This run uses the IHP SG13G2 PDK with a modified .lib file. The gates' delay, capacitance and power values were changed, so the results differ from those of the original IHP SG13G2. The other PDK files (.lef, .gds, wire RC) are unchanged.

## config.mk

```make
export PLATFORM = ihp-sg13g2
export DESIGN_NAME = ones_pattern_generator
export DESIGN_NICKNAME = d
export VERILOG_FILES = /design/src/rtl/ones_pattern_generator_pkg.sv /design/src/rtl/ones_pattern_generator_combination_step.sv /design/src/rtl/ones_pattern_generator.sv
export SDC_FILE = /design/constraint.sdc
export NUM_CORES = 1
export LEC_CHECK = 0
export ABC_AREA = 1
export BUFFER_PORTS_ARGS = -buffer_cell sg13g2_buf_1
export CAP_MARGIN = 10
export CORE_AREA = 20 20 83 86
export DETAILED_ROUTE_END_ITERATION = 7
export DIE_AREA = 0 0 103 106
export LIB_FILES = /design/modified/sg13g2_stdcell_typ_1p20V_25C.lib
export MAX_ROUTING_LAYER = Metal4
export SYNTH_ARGS = -nofsm -noshare
export SYNTH_HDL_FRONTEND = slang
export SYNTH_SLANG_ARGS = --single-unit
```

## constraint.sdc

```tcl
create_clock -name clock_i -period 1.15 [get_ports clock_i]
set_input_delay 0.0575 -clock clock_i [delete_from_list [all_inputs] [get_ports clock_i]]
set_output_delay 0.0575 -clock clock_i [all_outputs]
set_load 0.02 [all_outputs]
```

## src/rtl/ones_pattern_generator_pkg.sv

```systemverilog
// Shared types and helpers for the ones pattern generator.
// Optional self-check: ONES_PATTERN_GENERATOR_SELFCHECK_EN.
package ones_pattern_generator_pkg;

  typedef enum logic {
    IDLE,
    RUN
  } state_t;

  function automatic int count_width(input int n);
    return $clog2(n + 1);
  endfunction

  function automatic int popcount(input logic [63:0] v);
    int c;
    c = 0;
    for (int i = 0; i < 64; i++) begin
      c += int'(v[i]);
    end
    return c;
  endfunction

endpackage

```

## src/rtl/ones_pattern_generator_combination_step.sv

```systemverilog
// Next combination with the same popcount, in ascending order.
// Lowest set bit found with a priority encoder; no divider.
module combination_step #(
  parameter int INPUT_FEATURES = 4
) (
  input  logic [INPUT_FEATURES-1:0] x,
  output logic [INPUT_FEATURES-1:0] next
);

  localparam int TW = (INPUT_FEATURES > 1) ? $clog2(INPUT_FEATURES) : 1;

  logic [INPUT_FEATURES-1:0] c;
  logic [INPUT_FEATURES-1:0] r;
  logic [TW-1:0]             tz;

  assign c = x & (~x + 1'b1);
  assign r = x + c;

  always_comb begin
    tz = '0;
    for (int i = INPUT_FEATURES - 1; i >= 0; i--) begin
      if (c[i]) tz = TW'(i);
    end
  end

  assign next = r | (((r ^ x) >> 2) >> tz);

endmodule

```

## src/rtl/ones_pattern_generator.sv

```systemverilog
// Emits every INPUT_FEATURES-bit vector with K ones, ascending.
// Optional popcount self-check: ONES_PATTERN_GENERATOR_SELFCHECK_EN.
module ones_pattern_generator
  import ones_pattern_generator_pkg::*;
#(
  parameter int INPUT_FEATURES = 4,
  localparam int CW = count_width(INPUT_FEATURES)
) (
  input  logic                      clock_i,
  input  logic                      reset_i,
  input  logic                      start_i,
  input  logic [CW-1:0]             ones_i,
  output logic                      busy_o,
  output logic [INPUT_FEATURES-1:0] features_o,
  output logic                      valid_o,
  input  logic                      ready_i,
  output logic                      last_o,
  output logic                      error_o,
  output logic                      mismatch_o
);

  localparam logic [INPUT_FEATURES-1:0] ALL = '1;

  state_t                    state, state_n;
  logic [CW-1:0]             k, k_n;
  logic [INPUT_FEATURES-1:0] feat, feat_n;
  logic [INPUT_FEATURES-1:0] step;
  logic [INPUT_FEATURES-1:0] last_mask;
  logic                      err, err_n;
  logic                      fire;

  combination_step #(
    .INPUT_FEATURES(INPUT_FEATURES)
  ) u_step (
    .x    (feat),
    .next (step)
  );

  // Final vector has the K ones packed at the top.
  assign last_mask  = ~(ALL >> k);
  assign valid_o    = (state == RUN);
  assign busy_o     = (state == RUN);
  assign last_o     = valid_o && (feat == last_mask);
  assign features_o = feat;
  assign error_o    = err;
  assign fire       = valid_o && ready_i;

  always_ff @(posedge clock_i or posedge reset_i) begin
    if (reset_i) begin
      state <= IDLE;
      k     <= '0;
      feat  <= '0;
      err   <= 1'b0;
    end else begin
      state <= state_n;
      k     <= k_n;
      feat  <= feat_n;
      err   <= err_n;
    end
  end

  always_comb begin
    state_n = state;
    k_n     = k;
    feat_n  = feat;
    err_n   = 1'b0;
    unique case (state)
      IDLE: begin
        if (start_i) begin
          if (ones_i > CW'(INPUT_FEATURES)) begin
            err_n = 1'b1;
          end else begin
            k_n     = ones_i;
            feat_n  = ~(ALL << ones_i);
            state_n = RUN;
          end
        end
      end
      RUN: begin
        if (fire) begin
          if (last_o) begin
            state_n = IDLE;
            feat_n  = '0;
          end else begin
            feat_n = step;
          end
        end
      end
      default: state_n = IDLE;
    endcase
  end

`ifdef ONES_PATTERN_GENERATOR_SELFCHECK_EN
  logic mis;

  always_ff @(posedge clock_i or posedge reset_i) begin
    if (reset_i) begin
      mis <= 1'b0;
    end else if (fire && (popcount(64'(feat)) != int'(k))) begin
      mis <= 1'b1;
    end
  end

  assign mismatch_o = mis;
`else
  assign mismatch_o = 1'b0;
`endif

endmodule

```

## ihp-sg13g2_excerpts/config.mk

```make
# Excerpt of ihp-sg13g2/config.mk
# A value set with ?= is a default, which the design's own settings replace.
export DONT_USE_CELLS += \
sg13g2_lgcp_1 \
sg13g2_sighold \
sg13g2_slgcp_1 \
sg13g2_dfrbp_2
export CORE_MARGIN ?= 17.5
export PLACE_DENSITY ?= 0.65
export MIN_ROUTING_LAYER    ?= Metal2
export MAX_ROUTING_LAYER    ?= Metal5
```

## ihp-sg13g2_excerpts/tech.lef

```lef
# Excerpt of ihp-sg13g2/lef/sg13g2_tech.lef
LAYER Metal2
  TYPE ROUTING ;
  DIRECTION VERTICAL ;
  PITCH 0.48 ;
  WIDTH 0.20 ;
END Metal2
LAYER Metal3
  TYPE ROUTING ;
  DIRECTION HORIZONTAL ;
  PITCH 0.42 ;
  WIDTH 0.20 ;
END Metal3
LAYER Metal4
  TYPE ROUTING ;
  DIRECTION VERTICAL ;
  PITCH 0.48 ;
  WIDTH 0.20 ;
END Metal4
LAYER Metal5
  TYPE ROUTING ;
  DIRECTION HORIZONTAL ;
  PITCH 0.42 ;
  WIDTH 0.20 ;
END Metal5
# Excerpt of ihp-sg13g2/lef/sg13g2_stdcell.lef
SITE CoreSite
  CLASS CORE ;
  SIZE 0.48 BY 3.78 ;
END CoreSite
```

## ihp-sg13g2_excerpts/setRC.tcl

```tcl
# Excerpt of ihp-sg13g2/setRC.tcl
# Resistance in kohm and capacitance in pF, per um of wire. Final timing uses extracted values instead.
set_layer_rc -layer Metal2 -resistance 2.53519E-03 -capacitance 1.69121E-04
set_layer_rc -layer Metal3 -resistance 1.54329E-03 -capacitance 1.82832E-04
set_layer_rc -layer Metal4 -resistance 6.31424E-04 -capacitance 1.66454E-04
set_layer_rc -layer Metal5 -resistance 6.84051E-04 -capacitance 8.57431E-05
set_wire_rc -signal -resistance 2.07259E-03 -capacitance 1.73072E-04
set_wire_rc -clock -resistance 2.48603E-03 -capacitance 1.44812E-04
```

## ihp-sg13g2_excerpts/modified/cells.lib

```liberty
/* Modified .lib (not the original IHP SG13G2 values) */
/* Excerpt of the modified library that the flow read. It holds, for a selection of cell families,
   the type with the most total area after synthesis of the first run. Some cells of the worst setup
   path after layout of the first run are included. Delay tables are given for some arcs of that
   path, cut to the rows and columns near its slews and loads. Where several tables fit an arc's
   edges, the slowest sets its delay; tables that set no delay on this path are left out. Further
   tables are examples, with their first few index points only. Everything else is left out. */
/* /design/modified/sg13g2_stdcell_typ_1p20V_25C.lib (modified) */
library (sg13g2_stdcell_typ_1p20V_25C) {
  delay_model : table_lookup;
  capacitive_load_unit (1,pf);
  leakage_power_unit : "1pW";
  time_unit : "1ns";
  voltage_unit : "1V";
  nom_voltage : 1.2;
  power_lut_template (POWER_7x7ds1) {
    variable_1 : input_transition_time;
    variable_2 : total_output_net_capacitance;
  }
  lu_table_template (TIMING_DELAY_7x7ds1) {
    variable_1 : input_net_transition;
    variable_2 : total_output_net_capacitance;
  }
  power_lut_template (passive_POWER_7x1ds1) {
    variable_1 : input_transition_time;
  }
  cell (sg13g2_a21oi_1) {
    area : 9.072;
    cell_leakage_power : 89.2921;
    pin (Y) {
      direction : "output";
      function : "!((A1*A2)+B1)";
      timing () {
        related_pin : "A1";
        timing_sense : negative_unate;
        timing_type : combinational;
        cell_rise (TIMING_DELAY_7x7ds1) {
          index_1 ("0.0186, 0.0966, 0.174");
          index_2 ("0.001, 0.0234");
          values ( \
            "0.0436265, 0.166194", \
            "0.0675625, 0.196381", \
            "0.080665, 0.22176" \
          );
        }
      }
      internal_power () {
        related_pin : "B1";
        rise_power (POWER_7x7ds1) {
          index_1 ("0.0186, 0.0966, 0.174");
          index_2 ("0.001, 0.0234, 0.039");
          values ( \
            "0.00156539, 0.00187772, 0.00184891", \
            "0.0015239, 0.00170401, 0.00173753", \
            "0.0016314, 0.00165057, 0.00169211" \
          );
        }
      }
    }
    pin (A1) {
      direction : "input";
      capacitance : 0.00352629;
      rise_capacitance : 0.00349353;
      fall_capacitance : 0.00355905;
    }
    pin (A2) {
      direction : "input";
      capacitance : 0.0035679;
      rise_capacitance : 0.00362211;
      fall_capacitance : 0.0035137;
    }
    pin (B1) {
      direction : "input";
      capacitance : 0.0033676;
      rise_capacitance : 0.0034501;
      fall_capacitance : 0.00328511;
    }
  }
  cell (sg13g2_and2_1) {
    area : 9.072;
    cell_leakage_power : 70.1811;
    pin (X) {
      direction : "output";
      function : "(A*B)";
      timing () {
        related_pin : "A";
        timing_sense : positive_unate;
        timing_type : combinational;
        cell_rise (TIMING_DELAY_7x7ds1) {
          index_1 ("0.0186, 0.0966");
          index_2 ("0.001, 0.0234, 0.039");
          values ( \
            "0.0669605, 0.136433, 0.180573", \
            "0.0994721, 0.169927, 0.213991" \
          );
        }
      }
    }
    pin (A) {
      direction : "input";
      capacitance : 0.00231373;
      rise_capacitance : 0.00231538;
      fall_capacitance : 0.00231207;
    }
    pin (B) {
      direction : "input";
      capacitance : 0.00230787;
      rise_capacitance : 0.00235644;
      fall_capacitance : 0.00225929;
    }
  }
  cell (sg13g2_buf_1) {
    area : 7.2576;
    cell_leakage_power : 47.4363;
    pin (X) {
      direction : "output";
      function : "A";
    }
    pin (A) {
      direction : "input";
      capacitance : 0.00205968;
      rise_capacitance : 0.00208638;
      fall_capacitance : 0.00203299;
    }
  }
  cell (sg13g2_buf_2) {
    area : 9.072;
    pin (X) {
      direction : "output";
      function : "A";
      timing () {
        related_pin : "A";
        timing_sense : positive_unate;
        timing_type : combinational;
        cell_rise (TIMING_DELAY_7x7ds1) {
          index_1 ("0.0186, 0.0966, 0.174");
          index_2 ("0.001, 0.0468, 0.078");
          values ( \
            "0.0560683, 0.126202, 0.169967", \
            "0.0935084, 0.164723, 0.20844", \
            "0.117733, 0.190429, 0.234213" \
          );
        }
      }
    }
    pin (A) {
      direction : "input";
      capacitance : 0.00238353;
      rise_capacitance : 0.00242333;
      fall_capacitance : 0.00234372;
    }
  }
  cell (sg13g2_dfrbpq_1) {
    area : 48.9888;
    cell_leakage_power : 398.202;
    pin (Q) {
      direction : "output";
      function : "IQ";
    }
    pin (CLK) {
      direction : "input";
      capacitance : 0.00360058;
      rise_capacitance : 0.00386016;
      fall_capacitance : 0.00329775;
      internal_power () {
        rise_power (passive_POWER_7x1ds1) {
          index_1 ("0.0186, 0.0966");
          values ( \
            "0.00596527, 0.00575667" \
          );
        }
      }
    }
    pin (D) {
      direction : "input";
      capacitance : 0.00184551;
      rise_capacitance : 0.00183239;
      fall_capacitance : 0.00185864;
    }
    pin (RESET_B) {
      direction : "input";
      capacitance : 0.00661266;
      rise_capacitance : 0.00662557;
      fall_capacitance : 0.00660189;
    }
    ff (IQ,IQN) {
      clear : "RESET_B'";
      clocked_on : "CLK";
      next_state : "D";
    }
  }
  cell (sg13g2_dfrbpq_2) {
    area : 50.8032;
    pin (Q) {
      direction : "output";
      function : "IQ";
      timing () {
        related_pin : "CLK";
        timing_sense : non_unate;
        timing_type : rising_edge;
        cell_fall (TIMING_DELAY_7x7ds1) {
          index_1 ("0.0186, 0.0966, 0.174");
          index_2 ("0.001, 0.0468");
          values ( \
            "0.205159, 0.281878", \
            "0.251379, 0.328009", \
            "0.282516, 0.35914" \
          );
        }
      }
    }
    pin (CLK) {
      direction : "input";
      capacitance : 0.00361278;
      rise_capacitance : 0.00387279;
      fall_capacitance : 0.00330942;
    }
    pin (D) {
      direction : "input";
      capacitance : 0.00185026;
      rise_capacitance : 0.00183733;
      fall_capacitance : 0.00186321;
    }
    pin (RESET_B) {
      direction : "input";
      capacitance : 0.00666994;
      rise_capacitance : 0.0066834;
      fall_capacitance : 0.00665872;
    }
    ff (IQ,IQN) {
      clear : "RESET_B'";
      clocked_on : "CLK";
      next_state : "D";
    }
  }
  cell (sg13g2_inv_1) {
    area : 5.4432;
    cell_leakage_power : 31.5016;
    pin (Y) {
      direction : "output";
      function : "!(A)";
      timing () {
        related_pin : "A";
        timing_sense : negative_unate;
        timing_type : combinational;
        cell_rise (TIMING_DELAY_7x7ds1) {
          index_1 ("0.0186, 0.0966");
          index_2 ("0.001, 0.0234, 0.039");
          values ( \
            "0.0269398, 0.111215, 0.167859", \
            "0.0521818, 0.166866, 0.225768" \
          );
        }
      }
    }
    pin (A) {
      direction : "input";
      capacitance : 0.00298215;
      rise_capacitance : 0.00303597;
      fall_capacitance : 0.00292834;
    }
  }
  cell (sg13g2_nand2_1) {
    area : 7.2576;
    cell_leakage_power : 71.4961;
    pin (Y) {
      direction : "output";
      function : "!(A*B)";
    }
    pin (A) {
      direction : "input";
      capacitance : 0.00369399;
      rise_capacitance : 0.00374738;
      fall_capacitance : 0.0036406;
    }
    pin (B) {
      direction : "input";
      capacitance : 0.00381199;
      rise_capacitance : 0.00396292;
      fall_capacitance : 0.00366106;
    }
  }
  cell (sg13g2_nand2_2) {
    area : 10.8864;
    pin (Y) {
      direction : "output";
      function : "!(A*B)";
      timing () {
        related_pin : "B";
        timing_sense : negative_unate;
        timing_type : combinational;
        cell_fall (TIMING_DELAY_7x7ds1) {
          index_1 ("0.0186, 0.0966");
          index_2 ("0.001, 0.0468, 0.078");
          values ( \
            "0.0352168, 0.139844, 0.209661", \
            "0.0602233, 0.178661, 0.249229" \
          );
        }
      }
    }
    pin (A) {
      direction : "input";
      capacitance : 0.00715727;
      rise_capacitance : 0.0072758;
      fall_capacitance : 0.00703876;
    }
    pin (B) {
      direction : "input";
      capacitance : 0.00731281;
      rise_capacitance : 0.00761896;
      fall_capacitance : 0.00700666;
    }
  }
  cell (sg13g2_nor2_1) {
    area : 7.2576;
    cell_leakage_power : 42.291;
    pin (Y) {
      direction : "output";
      function : "!(A+B)";
      internal_power () {
        related_pin : "B";
        rise_power (POWER_7x7ds1) {
          index_1 ("0.0186, 0.0966");
          index_2 ("0.001, 0.0234");
          values ( \
            "0.00143851, 0.00170757", \
            "0.00138479, 0.00154445" \
          );
        }
      }
    }
    pin (A) {
      direction : "input";
      capacitance : 0.00346638;
      rise_capacitance : 0.00343389;
      fall_capacitance : 0.00349887;
    }
    pin (B) {
      direction : "input";
      capacitance : 0.00332773;
      rise_capacitance : 0.00341176;
      fall_capacitance : 0.00324369;
    }
  }
  cell (sg13g2_nor2_2) {
    area : 10.8864;
    pin (Y) {
      direction : "output";
      function : "!(A+B)";
      timing () {
        related_pin : "A";
        timing_sense : negative_unate;
        timing_type : combinational;
        cell_rise (TIMING_DELAY_7x7ds1) {
          index_1 ("0.0186, 0.0966, 0.174");
          index_2 ("0.001, 0.0234, 0.039");
          values ( \
            "0.0409704, 0.110451, 0.157622", \
            "0.0652372, 0.142374, 0.190373", \
            "0.077574, 0.167159, 0.217958" \
          );
        }
      }
    }
    pin (A) {
      direction : "input";
      capacitance : 0.00661578;
      rise_capacitance : 0.00656366;
      fall_capacitance : 0.00666791;
    }
    pin (B) {
      direction : "input";
      capacitance : 0.00638892;
      rise_capacitance : 0.00655628;
      fall_capacitance : 0.00622156;
    }
  }
  cell (sg13g2_o21ai_1) {
    area : 9.072;
    cell_leakage_power : 67.1192;
    pin (Y) {
      direction : "output";
      function : "!((A1+A2)*B1)";
      timing () {
        related_pin : "A1";
        timing_sense : negative_unate;
        timing_type : combinational;
        cell_rise (TIMING_DELAY_7x7ds1) {
          index_1 ("0.0186, 0.0966");
          index_2 ("0.001, 0.0234");
          values ( \
            "0.078873, 0.26388", \
            "0.112511, 0.302118" \
          );
        }
      }
    }
    pin (A1) {
      direction : "input";
      capacitance : 0.00354013;
      rise_capacitance : 0.00363739;
      fall_capacitance : 0.00344287;
    }
    pin (A2) {
      direction : "input";
      capacitance : 0.00350763;
      rise_capacitance : 0.00370392;
      fall_capacitance : 0.00331134;
    }
    pin (B1) {
      direction : "input";
      capacitance : 0.00337011;
      rise_capacitance : 0.0034646;
      fall_capacitance : 0.00327562;
    }
  }
  cell (sg13g2_tielo) {
    area : 7.2576;
    cell_leakage_power : 48.0138;
    pin (L_LO) {
      direction : "output";
      function : "0";
    }
  }
  cell (sg13g2_xnor2_1) {
    area : 14.5152;
    cell_leakage_power : 81.8021;
    pin (Y) {
      direction : "output";
      function : "!(A^B)";
      timing () {
        related_pin : "B";
        timing_sense : positive_unate;
        timing_type : combinational;
        when : "A";
        cell_rise (TIMING_DELAY_7x7ds1) {
          index_1 ("0.0186, 0.0966");
          index_2 ("0.001, 0.0234, 0.039");
          values ( \
            "0.0544575, 0.107917, 0.142163", \
            "0.0802648, 0.13493, 0.169494" \
          );
        }
      }
    }
    pin (A) {
      direction : "input";
      capacitance : 0.00601532;
      rise_capacitance : 0.00605083;
      fall_capacitance : 0.0059798;
    }
    pin (B) {
      direction : "input";
      capacitance : 0.00544449;
      rise_capacitance : 0.00546728;
      fall_capacitance : 0.0054217;
    }
  }
}
```

(results with the modified .lib)
---- Use of the excerpt's cells after synthesis of the first run ----
cells by type
  library cell                  count  total area (um^2)
  dfrbpq_1                      9      440.9
  nor2_1                        12     87.1
  a21oi_1                       9      81.6
  nand2_1                       10     72.6
  xnor2_1                       4      58.1
  o21ai_1                       6      54.4
  inv_1                         9      49.0
  buf_1                         2      14.5
  nand2_2                       1      10.9
  and2_1                        1      9.1
  tielo                         1      7.3
  types not in the excerpt (6)  12     121.6
  total                         76     1007.0

---- Cell delays on the worst setup path of the routed design of the first run ----
Loads are pin plus wire capacitance. Wire resistance can move a delay away from a plain table lookup.
start of the path
  path type ............................... register to output
  launch clock arrival .................... 0.1615 ns
arcs
  library cell  pins    edge in and out  wire delay to the input (ns)  input transition (ns)  fanout  load capacitance (pF)  arc delay (ns)  output arrival (ns)
  dfrbpq_2      CLK->Q  rise->fall       0.0000                        0.0650                 2       0.0172                 0.2597          0.4212
  nor2_2        A->Y    fall->rise       0.0002                        0.0482                 2       0.0109                 0.0822          0.5035
  xnor2_1       B->Y    rise->rise       0.0000                        0.0683                 1       0.0082                 0.0882          0.5918
  nand2_2       B->Y    rise->fall       0.0000                        0.0796                 1       0.0076                 0.0712          0.6631
  nor2_2        A->Y    fall->rise       0.0000                        0.0473                 2       0.0119                 0.0851          0.7482
  nand2_2       A->Y    rise->fall       0.0000                        0.0740                 3       0.0108                 0.0705          0.8187
  nor2_1        B->Y    fall->rise       0.0001                        0.0548                 1       0.0046                 0.0712          0.8900
  buf_2         A->X    rise->rise       0.0000                        0.0635                 1       0.0227                 0.1110          1.0010
at the end point
  arrival time ............................ 1.0014 ns
  data required time ...................... 1.0925 ns
  slack ................................... 0.0912 ns

(results with the modified .lib)
==> results.txt, run 1 <==
----------------------------------------------------
[Layout]
  Nets ... 105
  Count of inserted antenna diode cells ... 0
  Fraction of final layout cells with drive strength greater than 1 ... 19.6%
  Final core utilization ... 32.1%
  Area of combinational cells with multiple inputs ... 490 um2
  Number of fillers in the final layout ... 268
  Area grow syn2layout ... 20.4%
  Area occupied by registers ... 446 um2

[STA]
  Setup tns final ... 0 ns
  Share of the cycle needed by the critical path after routing ... 92.1%
  Maximum clock rate ... 0.944 GHz
  Final worst-path setup slack ... between 0.09 and 0.1 ns
  Max-slew violation total from the final report ... 0
  Final clock skew ... 0.0000798 ns
  Worst slew margin ... 88.3%
  Setup Viol. Count Final ... 0
  Setup repair after global routing missed its margin ... false
  Count of endpoints failing hold in the final timing report ... 0
  Max-fanout violation count ... 0
  Worst hold slack after final layout ... 0.137 ns
  Shortest period the worst path allows ... 1.06 ns
  Transition at the pin with the smallest max-transition slack ... 0.294 ns

[Setup path]
  Worst-path fanout max ... 3
  Kind of end point of the critical path ... output pin
  Largest stage delay on the critical path ... ~0.26 ns
  Required arrival time at the worst endpoint ... 1.09 ns
  Setup Crit Path Kind ... flip-flop to output pin
  Startpoint types ... flip-flop
  Series of cell instances along the critical path ... nor2_2 > xnor2_1 > nand2_2 > nor2_2 > nand2_2 > nor2_1 > buf_2
  Crit path DAT ... 1.00 ns
  Standard cell with the maximum stage delay on the critical path ... sg13g2_dfrbpq_2

[Synth]
  Synth Register Bits ... 9
  Area share of the leading cell type in the synthesized netlist ... 43.8%
  Cells after Synth ... 76
  Post-synthesis instance area ... ~1000 um2
  Sequential cell area fraction in the yosys report ... 43.8%
  Cell types occupying the most area after synthesis ... sg13g2_dfrbpq_1, sg13g2_nor2_1, sg13g2_a21oi_1
  Average size of a mapped cell ... 13.2 um2
  Cell taking the most area after synthesis ... sg13g2_dfrbpq_1
  Yosys synthesis warning count ... 1
  Synthesized Nets ... just over 80
  Number of distinct library cell variants in the gate-level netlist after synthesis ... 17

[Min path]
  Kind of path behind the tightest hold check ... input pin to async pin

[Drt]
  Wire per inst ... 20.8 um
  Violation count after the first detailed-routing iteration ... 13
  Post-route antenna net violation count ... 0
  Vias ... 525
  Routed Metal2 length ... about 1100 um
  DRT Wirelength ... 2020 um
  Metal3 wire length ... just under 900 um
  First-pass DRT Iterations ... 3
  Wire length on Metal4 ... 13 um
  Number of remaining DRC errors ... 0
  Post-detailed-route via-to-cell ratio ... around 5.4

[GRT]
  Wire length of the first global-routing pass ... 3260 um
  Via count of the first global-routing pass ... 534
  Global-route usage over all layers ... a little under 4%
  Pin count of the biggest net entering global routing ... 9
  Gr ovfl total ... 0
  Initial antenna violation count ... 0

[Place]
  Number of port buffers ... 14
  HPWL after DPL ... around 1700 um
  Worst Setup Slack post-DPL ... 0.120 ns
  Placer congestion estimate ... 0.623

[Clocking]
  Clock latency at the later pin of the worst-skew pair ... 0.16 ns
  Clock-pin transition on the worst setup and hold timing paths ... 0.06 ns
  Post-cts hold buffer count ... 0
  Longest Clk Path Bufs ... 2
  Count of H-tree levels built during CTS ... 1
  Inserted Clock Buffers ... 3
  Number of clock sinks ... 9
  Clock tree from TritonCTS ... done
  Root buffer selected by CTS ... sg13g2_buf_2

[Power]
  Power density of the placed cells ... 936 nW/um2
  Maximum ir drop on the vdd rail ... 0.00337 V
  Leakage dissipation ... 0.132 uW

[Floorplan]
  Total core area ... 3770 um2
  Horiz. Die Dim ... roughly 100 um
  Inserted tap cell count ... 0
  Die Area ... approximately 11000 um2
  Starting density of the core ... 26.7%
  Number of rows in the core area ... 16
  I/O pin cnt ... 16
  Overall die height ... 106 um

[Run status]
  Outcome ... finished, final reports clean

[Flow run]
  Maximum capacitance violations ... 0

----------------------------------------------------
==> metrics by stage <==
step	instances	cell area [um2]	power [uW]
after floorplan	76	1010	804
after global placement	91	1110	933
after detailed placement	91	1110	947
after CTS	95	1160	1100
after global routing	97	1210	1240
final	97	1210	1130
==> synth_stat cells <==
cell	number
sg13g2_xnor2_1	4
sg13g2_dfrbpq_1	9
sg13g2_nand2_2	1
sg13g2_inv_4	1
sg13g2_nor3_1	5
sg13g2_nand2_1	10
sg13g2_buf_1	2
sg13g2_a21oi_2	1
sg13g2_tielo	1
sg13g2_nor2_1	12
sg13g2_and2_1	1
sg13g2_o21ai_1	6
sg13g2_a21oi_1	9
sg13g2_inv_1	9
sg13g2_nand3_1	1
sg13g2_nor2b_1	3
sg13g2_buf_4	1
==> worst max-delay path, delay by kind of cell, from the launching register on <==
family                    cells  cell delay, ns
xor gates and xnor gates      1            0.09
buffers and inverters         1            0.11
DFF                           1            0.26
and+or+nand+nor               5            0.38
==> registers in the layout, indices dropped and copies added, names as in the netlist <==
| register | flops |
|---|---|
| error_o | 1 |
| features_o | 4 |
| busy_o | 1 |
| k | 3 |
==> cells in the final DEF, fill, tap and decap left out <==
cell type,count
sg13g2_buf_4,1
sg13g2_o21ai_1,6
sg13g2_nand2_2,3
sg13g2_inv_1,8
sg13g2_nand2_1,8
sg13g2_nor3_1,5
sg13g2_buf_8,1
sg13g2_xnor2_1,4
sg13g2_buf_2,5
sg13g2_tielo,1
sg13g2_nor2_1,10
sg13g2_dfrbpq_2,3
sg13g2_a21oi_2,2
sg13g2_a21oi_1,8
sg13g2_dfrbpq_1,6
sg13g2_nand3_1,1
sg13g2_buf_1,17
sg13g2_and2_1,1
sg13g2_nor2b_1,3
sg13g2_inv_4,1
sg13g2_nor2_2,2
sg13g2_inv_2,1
==> routing by layer <==
metal   share of wire [%]  track usage [%]
Metal4               0.64                0
Metal3                 44             4.44
Metal5                  0                -
Metal2                 55             6.94
==> kinds of logic after synthesis <==
| logic type | Yosys count | synth area share [%] |
|---|---|---|
| compound gates | 16 | 15.0 |
| xor+xnor | 4 | 5.77 |
| buf+inv | 13 | 8.83 |
| flops | 9 | 43.8 |
| other cells | 1 | 0.721 |
| simple gates | 33 | 25.9 |
==> where the power goes <==
group	internal (uW)	switching, uW
Clock	41.6	79.8
Sequential	329	86.4
Combinational	171	427
Total	541	593
==> worst paths after layout <==
path,slack (ns),to,start,cells past startpoint
max in group asynchronous,0.63,features_o[3],reset_i,3
max reg2reg,0.12,features_o[1],busy_o,4
min reg2reg,0.41,k[1],k[1],2
max,0.09,last_o,k[2],7
min in group clock_i,0.14,k[2],ones_i[2],3
min,0.14,error_o,reset_i,2
==> cell type report <==
type | instances | area share (%)
Timing Repair Buffer | 20 | 13.6
Sequential cell | 9 | 36.8
Inverter | 10 | 5.09
Tie cell | 1 | 0.599
Clock buffer | 4 | 3.44
Multi-Input combinational cell | 53 | 40.4
==> timing repair <==
| item | CTS | global route |
|---|---|---|
| pin swaps | 0 | 2 |
| cloned | 0 | 0 |
| resized for setup | 4 | 8 |
| setup buffers | 0 | 2 |
| setup endpoints to repair | 1 | 1 |
Power figures use the tool's default switching activity.
==> run 2, diff against run 1 <==
- CELL_PAD_IN_SITES_DETAIL_PLACEMENT: default -> 2
- CELL_PAD_IN_SITES_GLOBAL_PLACEMENT: default -> 2
- PLACE_DENSITY_LB_ADDON: default -> 0.1
- RECOVER_POWER: default -> 50
(results with the modified .lib)
==> run 2 against run 1 <==
Effect of this change:
- clock skew increased by 0.0029 ns
- critical endpoint unchanged
- largest power group unchanged
- register-to-register slack got worse by 0.02 ns
- via count increased by 9.3%
- sequential power increased by 3%
- clock-buffer cell count unchanged
- largest cell class unchanged
- die area unchanged
- final cell count increased by 6.2%
==> results.txt, run 2 (synthesized netlist as in run 1, its figures left out) <==
----------------------------------------------------
[STA]
  Share of the cycle needed by the critical path after routing ... 94.4%
  Final clock skew ... 0.00298 ns
  Transition at the pin with the smallest max-transition slack ... 0.239 ns
  Setup Viol. Count Final ... 0
  Max-fanout violation count ... 0
  Count of endpoints failing hold in the final timing report ... 0
  Worst hold slack after final layout ... 0.131 ns
  Shortest period the worst path allows ... 1.09 ns
  Max-slew violation total from the final report ... 0
  Maximum clock rate ... 0.921 GHz
  Worst slew margin ... 90.5%
  Setup repair after global routing missed its margin ... true

[Clocking]
  Root buffer selected by CTS ... sg13g2_buf_2
  Post-cts hold buffer count ... 0
  Longest Clk Path Bufs ... 2
  Count of H-tree levels built during CTS ... 1
  Number of clock sinks ... 9
  Inserted Clock Buffers ... 3
  Clock-pin transition on the worst setup and hold timing paths ... 0.07 ns
  Clock tree from TritonCTS ... done
  Clock latency at the later pin of the worst-skew pair ... 0.17 ns

[Floorplan]
  I/O pin cnt ... 16
  Total core area ... 3770 um2
  Overall die height ... 106 um
  Starting density of the core ... 26.7%
  Die Area ... 10900 um2
  Inserted tap cell count ... 0
  Horiz. Die Dim ... 103 um
  Number of rows in the core area ... 16

[Layout]
  Area occupied by registers ... 446 um2
  Max reg flops ... 4
  Count of inserted antenna diode cells ... 0
  Nets ... 111
  Fin cells ... 103
  Number of fillers in the final layout ... 299
  Commonest non-fill, non-tap cell in the layout ... sg13g2_buf_1
  Fraction of final layout cells with drive strength greater than 1 ... 16.5%
  Commonest non-fill, non-tap cells in the layout ... sg13g2_buf_1, sg13g2_nand2_1, sg13g2_nor2_1, sg13g2_a21oi_1, sg13g2_inv_1
  Area of combinational cells with multiple inputs ... between 400 and 500 um2
  Final core utilization ... around 33%
  Area of all placed cells without fillers ... 1250 um2
  Area grow syn2layout ... 24.0%

[Run status]
  Outcome ... finished, final reports clean

[Place]
  Number of port buffers ... 14
  Placer congestion estimate ... 0.587
  Placed Instance Area ... 1120 um2
  Post-placement cell count ... 92
  HPWL after DPL ... between 2000 and 2500 um

[Min path]
  Kind of path behind the tightest hold check ... input pin to flip-flop

[Drt]
  DRT Wirelength ... 2550 um
  Wire per inst ... 24.8 um
  Number of remaining DRC errors ... 0
  Post-detailed-route via-to-cell ratio ... 5.57
  Post-route antenna net violation count ... 0
  First-pass DRT Iterations ... 2
  Vias ... 574
  Violation count after the first detailed-routing iteration ... 11

[Power]
  Post-layout power ... 1180 uW
  Power density of the placed cells ... 942 nW/um2
  Leakage dissipation ... around 0.12 uW
  Maximum ir drop on the vdd rail ... 0.00805 V

[Setup path]
  Startpoint types ... flip-flop
  Largest stage delay on the critical path ... 0.27 ns
  Setup Crit Path Kind ... flip-flop to output pin
  Most Frequent Cell on Critical Path ... sg13g2_nor2_2
  Series of cell instances along the critical path ... nor2_2 > xnor2_1 > nand2_1 > nor2_2 > nand2_2 > nor2_2 > buf_2
  Required arrival time at the worst endpoint ... 1.09 ns
  Kind of end point of the critical path ... output pin
  Count of buffer and inverter cells on the critical path ... 1
  Worst-path fanout max ... 3
  Cell family with most CP delay ... simple AND/OR/NAND/NOR gates
  Crit path DAT ... 1.03 ns
  Standard cell with the maximum stage delay on the critical path ... sg13g2_dfrbpq_2

[GRT]
  Global-route usage over all layers ... 4.76%
  Via count of the first global-routing pass ... 625
  Pin count of the biggest net entering global routing ... 8
  Wire length of the first global-routing pass ... 3880 um
  Initial antenna violation count ... 0
  Gr ovfl total ... 0

[Flow run]
  Maximum capacitance violations ... 0

----------------------------------------------------
==> run 2: per-layer routing <==
layer | up-vias | track usage [%] | wire [um]
Metal5 | - | - | 0
Metal4 | 0 | 0 | 20
Metal3 | 4 | 5.73 | 1130
Metal2 | 272 | 8.18 | 1400
Metal1 | 298 | - | -
==> run 2: path summary, 6_finish.rpt <==
| check | to | slack (ns) | cells past startpoint | from |
|---|---|---|---|---|
| worst max-delay path | last_o | 0.06 | 7 | k[2] |
| worst max register to register | features_o[1] | 0.10 | 4 | busy_o |
| worst min register to register | k[0] | 0.43 | 2 | k[0] |
| max in group asynchronous | k[0] | 0.58 | 3 | reset_i |
| worst min-delay path | k[2] | 0.13 | 3 | ones_i[2] |
| min in group asynchronous | features_o[2] | 0.25 | 2 | reset_i |
==> run 2: cell type report <==
cell class | count | area share, %
multi-input cells | 53 | 38.8
inverters | 10 | 4.94
clock buffers | 4 | 3.34
tie cells | 1 | 0.581
flip-flops and latches | 9 | 35.8
repair buffers | 26 | 16.6
==> run 2: report_power, final <==
group | total [uW] | internal [uW] | switching, uW
registers | 427 | 329 | 98.8
clock network | 128 | 41.7 | 86.7
logic | 620 | 179 | 441
==> run 2: worst reg2reg max path: cells and delay by family, from the launching register on <==
kind / cells / stage delay, ns
and+or+nand+nor: 2 / 0.34
DFF: 1 / 0.32
AOI/OAI and AO/OA: 2 / 0.26
==> run 2: metrics by stage <==
stage / setup slack, ns / TNS, ns
floorplan: 0.139 / 0
detailed placement: 0.0914 / 0
global placement: 0.111 / 0
global route: -0.0286 / -0.0286
finish: 0.0647 / 0
CTS: 0.00247 / 0
==> run 2: timing repair <==
item / CTS / global route
setup endpoints to repair: 1 / 1
gates resized for setup: 4 / 5
setup buffers: 0 / 7
pin swaps: 0 / 2
endpoints found under the hold margin: 0 / 0
